--- src/rtl/kbest_symbol_reorder_demap.sv ---
// K-best output stage: undoes the QR column permutation, Gray-demaps
// PAM4 symbols and hands out one double-buffered frame of bits.
module kbest_symbol_reorder_demap #(
  parameter int N_DIM = 8,
  parameter int SYM_W = 3,
  parameter int IDX_W = 3
) (
  input  logic                    clk,
  input  logic                    rst,
  input  logic [IDX_W*N_DIM-1:0]  colorder,
  input  logic                    sym_valid,
  output logic                    sym_ready,
  input  logic signed [SYM_W-1:0] sym_in,
  output logic                    out_valid,
  input  logic                    out_ready,
  output logic [2*N_DIM-1:0]      bits_out,
  output logic                    sym_err,
  output logic                    order_err
);

  localparam logic signed [SYM_W-1:0] LVL_M3 = SYM_W'(-3);
  localparam logic signed [SYM_W-1:0] LVL_M1 = SYM_W'(-1);
  localparam logic signed [SYM_W-1:0] LVL_P1 = SYM_W'(1);
  localparam logic signed [SYM_W-1:0] LVL_P3 = SYM_W'(3);
  localparam logic [IDX_W-1:0] CNT_LAST = IDX_W'(N_DIM - 1);

  logic [IDX_W-1:0]       cnt;
  logic [IDX_W*N_DIM-1:0] lat_order;
  logic [IDX_W*N_DIM-1:0] order_sel;
  logic [2*N_DIM-1:0]     fill_bits;
  logic [2*N_DIM-1:0]     nxt_bits;
  logic [N_DIM-1:0]       fill_wr;
  logic [N_DIM-1:0]       nxt_wr;
  logic                   fill_serr;
  logic                   fill_oerr;
  logic                   nxt_serr;
  logic                   nxt_oerr;
  logic                   fill_full;
  logic [IDX_W-1:0]       lay;
  logic [IDX_W-1:0]       slot;
  logic [1:0]             gray;
  logic                   bad;
  logic                   sym_xfer;
  logic                   out_free;
  logic                   last;

  assign sym_ready = !fill_full;
  assign sym_xfer  = sym_valid && sym_ready;
  assign out_free  = !out_valid || out_ready;
  assign last      = (cnt == CNT_LAST);

  always_comb begin
    gray = 2'b00;
    bad  = 1'b0;
    case (sym_in)
      LVL_M3:  gray = 2'b00;
      LVL_M1:  gray = 2'b01;
      LVL_P1:  gray = 2'b11;
      LVL_P3:  gray = 2'b10;
      default: bad  = 1'b1;
    endcase
  end

  // First symbol of a frame starts from a clean buffer and the live order
  always_comb begin
    order_sel = (cnt == '0) ? colorder : lat_order;
    lay       = CNT_LAST - cnt;
    slot      = order_sel[IDX_W*lay +: IDX_W];
    nxt_bits  = (cnt == '0) ? '0 : fill_bits;
    nxt_wr    = (cnt == '0) ? '0 : fill_wr;
    nxt_serr  = (cnt == '0) ? 1'b0 : fill_serr;
    nxt_oerr  = (cnt == '0) ? 1'b0 : fill_oerr;
    nxt_oerr  = nxt_oerr || nxt_wr[slot];
    nxt_serr  = nxt_serr || bad;
    nxt_bits[2*slot +: 2] = gray;
    nxt_wr[slot] = 1'b1;
  end

  always_ff @(posedge clk) begin
    if (rst) begin
      cnt       <= '0;
      lat_order <= '0;
      fill_bits <= '0;
      fill_wr   <= '0;
      fill_serr <= 1'b0;
      fill_oerr <= 1'b0;
      fill_full <= 1'b0;
      out_valid <= 1'b0;
      bits_out  <= '0;
      sym_err   <= 1'b0;
      order_err <= 1'b0;
    end else begin
      if (sym_xfer) begin
        cnt       <= last ? '0 : cnt + 1'b1;
        lat_order <= order_sel;
        fill_bits <= nxt_bits;
        fill_wr   <= nxt_wr;
        fill_serr <= nxt_serr;
        fill_oerr <= nxt_oerr;
        if (last && !out_free)
          fill_full <= 1'b1;
      end
      if (sym_xfer && last && out_free) begin
        out_valid <= 1'b1;
        bits_out  <= nxt_bits;
        sym_err   <= nxt_serr;
        order_err <= nxt_oerr;
      end else if (fill_full && out_free) begin
        out_valid <= 1'b1;
        bits_out  <= fill_bits;
        sym_err   <= fill_serr;
        order_err <= fill_oerr;
        fill_full <= 1'b0;
      end else if (out_valid && out_ready) begin
        out_valid <= 1'b0;
      end
    end
  end

endmodule

--- config.mk ---
export PLATFORM = ihp-sg13g2
export DESIGN_NAME = kbest_symbol_reorder_demap
export DESIGN_NICKNAME = d
export VERILOG_FILES = /design/src/rtl/kbest_symbol_reorder_demap.sv
export SDC_FILE = /design/constraint.sdc
export NUM_CORES = 1
export LEC_CHECK = 0
export BUFFER_PORTS_ARGS = -buffer_cell sg13g2_buf_1
export CAP_MARGIN = 0
export CORE_UTILIZATION = 30
export CTS_BUF_LIST = sg13g2_buf_16
export CTS_CLUSTER_SIZE = 8
export DETAILED_ROUTE_END_ITERATION = 6
export GPL_TIMING_DRIVEN = 0
export HOLD_SLACK_MARGIN = 0.08
export PLACE_DENSITY = 0.58
export RECOVER_POWER = 50
export SYNTH_ARGS = -nofsm -noshare
export SYNTH_HDL_FRONTEND = slang
export SYNTH_SLANG_ARGS = --single-unit
--- constraint.sdc ---
create_clock -name clk -period 1.6 [get_ports clk]
set_input_delay 0.08 -clock clk [delete_from_list [all_inputs] [get_ports clk]]
set_output_delay 0.08 -clock clk [all_outputs]
set_load 0.01 [all_outputs]
==> results.sh <==
export IMPL_route_detailed_drc=0
export IMPL_cts_tree="done"
export IMPL_grt_use_total_pct=6.28
export IMPL_worst_path_buf_inv=5
export IMPL_antenna_found_initial=0
export IMPL_fin_total_pwr_mw=5.21
export IMPL_fin_crit_sh_pct=97.8
export IMPL_htree_levels=4
export IMPL_violations="fanout limit"
export IMPL_final_nets=648
export IMPL_cp_start_kind="register"
export IMPL_slowest_delay_ns=0.23
export IMPL_cts_sinks=70
export IMPL_worstHoldStart="out_ready"
export IMPL_clk_latency_ns=0.22
export IMPL_routed_wl_um=15800
export IMPL_diodes=0
export IMPL_r2r_cells=11
export IMPL_min_path_type="primary input to register"
export IMPL_final_area_um2=9400
export IMPL_fanout_violations=1
export IMPL_yosysTopAreaCell="dfrbpq_1"
export IMPL_seq_area_frac_synth_pct=50.7
export IMPL_max_freq_ghz=0.639
export IMPL_grt_use_metal2_pct=15.3
export IMPL_worst_ir_drop_vdd_uv=12900
export IMPL_use_metal3_pct=10.2
export IMPL_drv_slew=0
export IMPL_holdPathStages=4
export IMPL_drtIter0Drc=208
export IMPL_crit_chain="buf_16, buf_16, mux4_1, mux2_2, buf_8, buf_16, nor3_2, buf_8, nand2_2, a221oi_1, or2_1"
export IMPL_grt_pass1_wl_um=24100
export IMPL_core_area_um2=22100
export IMPL_post_dp_cell_area_um2=7800
export IMPL_ff2ff_setup_slack_ns=0.04
export IMPL_rows=39
export IMPL_yosys_warnings=1
export IMPL_worstPathArrival_ns=1.66
export IMPL_grt_pass1_vias=3611
export IMPL_min_to="fill_full$_SDFF_PP0_"
export IMPL_dr_pass1_iters=5
export IMPL_start_util_pct=30.6
export IMPL_n_tap_cell=0
export IMPL_port_buffers=50
export IMPL_worstReg2RegStart="cnt[2]$_SDFFE_PP0P_"
export IMPL_vias=3530
export IMPL_root_buffer="buf_16"
export IMPL_post_route_min_period_ns=1.56
export IMPL_cts_buffers=17
export IMPL_syn_avg_cell_area_um2=16.6
export IMPL_cp_max_fo=8
export IMPL_rsz0062_at_grt="yes"
export IMPL_globalRoutemetal4Util_pct=0.0917
export IMPL_hold_viol_final=0
export IMPL_busiest_layer="Metal2"
export IMPL_p_leak_nw=850
export IMPL_worst_slew_pin_slew_ns=0.429
export IMPL_drive_above_1_share_pct=10.6
export IMPL_overflow=0
export IMPL_synth_cell_types=37
export IMPL_clk_pin_slew_ns=0.02
export IMPL_die_area_um2=34300
export IMPL_fin_skew_ns=0.00670
export IMPL_io_pins=51
export IMPL_syn_to_final_growth_pct=39.1
export IMPL_synth_top_area_share_pct=50.7
export IMPL_clockBufferDepth=2
export IMPL_wl_per_cell_um=25.3
export IMPL_crit_required_ns=1.70
export IMPL_end_kind="register"
export IMPL_metal2_length_um=8150
export IMPL_gp_congestion=0.510
export IMPL_netlist_instances=406
export IMPL_ys_seq_elements=70
export IMPL_hpwl_um=12000
export IMPL_setup_violations_final=0
export IMPL_die_w_um=185
export IMPL_ant_nets=0
export IMPL_route_metal4_wl_um=350
export IMPL_yosys_top_cells_area="dfrbpq_1 (51%), nand2_1 (7.6%), a21oi_1 (5.9%), o21ai_1 (5.1%), mux2_1 (4.0%)"
export IMPL_worst_path_max_delay_cell="mux4_1"
export IMPL_cap_viol_max_count=0
export IMPL_viasPerCell=5.65
export IMPL_crit_family="buffers and inverters"
export IMPL_r2r_end="bits_out[0]$_SDFFE_PP0P_"
export IMPL_relSlewSlack_pct=82.9
export IMPL_cpMostUsedCell="buf_16"
export IMPL_status="complete, but fails checks"
export IMPL_wl_metal3_um=7310
export IMPL_netlist_area_um2=6760
export IMPL_die_h_um=185
export IMPL_grt_max_degree=17
export IMPL_path_class="register to register"
export IMPL_power_density_nw_per_um2=554
export IMPL_fin_util_pct=42.6
cell families (layout without fill, tap and decap cells):
kind of cell | count (synthesis) | after routing | share of synthesized area [%]
xor+xnor | 4 | 4 | 0.859
mux | 21 | 21 | 7.14
flops | 70 | 70 | 50.7
other cells | 1 | 70 | 0.107
simple gates | 148 | 148 | 18.3
buf+inv | 43 | 193 | 5.34
compound gates | 119 | 119 | 17.5
tightest hold or removal path, cell delays in order:
cell and delay, ns:
buf_1 0.07, inv_1 0.06, nand2_1 0.09, nor3_1 0.06
stage by stage:
step	hold WS, ns	setup WS [ns]	TNS [ns]	cells
final	0.187	0.0354	0	625
after global routing	0.191	-0.0830	-0.587	625
after CTS	0.149	0.00390	0	609
after detailed placement	0.251	-0.557	-20.20	549
after global placement	0.246	-0.0566	-0.247	525
after floorplan	0.186	0.159	0	475
cells in the mapped netlist:
library cell and count:
and3_1 8, and4_1 1, or3_1 1, dfrbpq_1 70
inv_2 2, and2_1 5, a22oi_1 24, nor4_2 1
buf_16 1, or2_1 7, buf_1 21, nor2_1 33
a21o_1 7, nor2b_1 4, nand3_1 3, mux2_2 1
buf_4 1, mux4_1 5, buf_8 1, a21oi_1 44
tiehi 1, nor4_1 1, nand4_1 1, nand2_1 71
xnor2_1 4, inv_1 12, nor3_1 4, and3_2 1
nand2_2 1, nand3b_1 2, nor2b_2 1, nor3_2 2
nand2b_1 1, o21ai_1 38, mux2_1 15, buf_2 5
a221oi_1 6
cell type report:
type                       count  area, um^2
multi-input combinational    292        3010
timing repair buffer         127        1290
clock buffer                  17         771
tie                           70         508
sequential                    70        3430
fill                        1348       12700
clock inverter                10        54.4
buffer                        25         263
inverter                      14        79.8
flip-flops by register name (all words and copies together) (netlist names):
signal,cells
fill_serr,1
fill_bits,16
lat_order,21
out_valid,1
order_err,1
fill_full,1
cnt,3
sym_err,1
fill_oerr,1
fill_wr,8
bits_out,16
how the worst max path moves through the flow:
stage | from | endpoint | cells past startpoint
floorplan | cnt[2]$_SDFFE_PP0P_ | bits_out[2]$_SDFFE_PP0P_ | 7
global placement | cnt[2]$_SDFFE_PP0P_ | bits_out[0]$_SDFFE_PP0P_ | 8
detailed placement | cnt[2]$_SDFFE_PP0P_ | order_err$_SDFFE_PP0P_ | 10
CTS | cnt[1]$_SDFFE_PP0P_ | lat_order[7]$_SDFFE_PP0P_ | 11
global route | cnt[2]$_SDFFE_PP0P_ | bits_out[0]$_SDFFE_PP0P_ | 11
finish | cnt[2]$_SDFFE_PP0P_ | bits_out[0]$_SDFFE_PP0P_ | 11
cell usage in the layout (no fill, tap or decap), types with 3 or more instances in the layout:
| cell | Yosys | final |
|---|---|---|
| buf_2 | 5 | 13 |
| a221oi_1 | 6 | 6 |
| buf_4 | 1 | 5 |
| or2_1 | 7 | 7 |
| tiehi | 1 | 70 |
| a22oi_1 | 24 | 24 |
| dlygate4sd3_1 | 0 | 21 |
| nor2b_1 | 4 | 3 |
| o21ai_1 | 38 | 38 |
| inv_1 | 12 | 22 |
| a21oi_1 | 44 | 41 |
| nand2_1 | 71 | 70 |
| nand3_1 | 3 | 3 |
| mux2_1 | 15 | 15 |
| buf_1 | 21 | 105 |
| nor3_1 | 4 | 4 |
| xnor2_1 | 4 | 4 |
| mux4_1 | 5 | 5 |
| and3_1 | 8 | 5 |
| nor2_1 | 33 | 31 |
| buf_8 | 1 | 5 |
| buf_16 | 1 | 20 |
| and3_2 | 1 | 4 |
| a21oi_2 | 0 | 3 |
| and2_1 | 5 | 4 |
| a21o_1 | 7 | 7 |
| dfrbpq_1 | 70 | 69 |
report_power, final:
group	switching, mW	internal, mW	total (mW)
Sequential	0.0223	2.45	2.47
Combinational	0.287	0.250	0.537
Clock	0.650	1.55	2.20
Total	0.959	4.25	5.21
routing by layer:
layer	share of wire, %	up-vias
Metal1	-	1837
Metal2	52	1610
Metal3	46	81
Metal4	2.2	2
Metal5	0.082	-
timing repair:
item,4_1_cts,5_1_grt
resized for setup,19,25
gates cloned,0,0
endpoints found under the setup margin,62,57
hold buffers,21,0
endpoints found under the hold margin,21,0
setup buffers,13,19
pin swaps,7,21
Power figures use the tool's default switching activity.
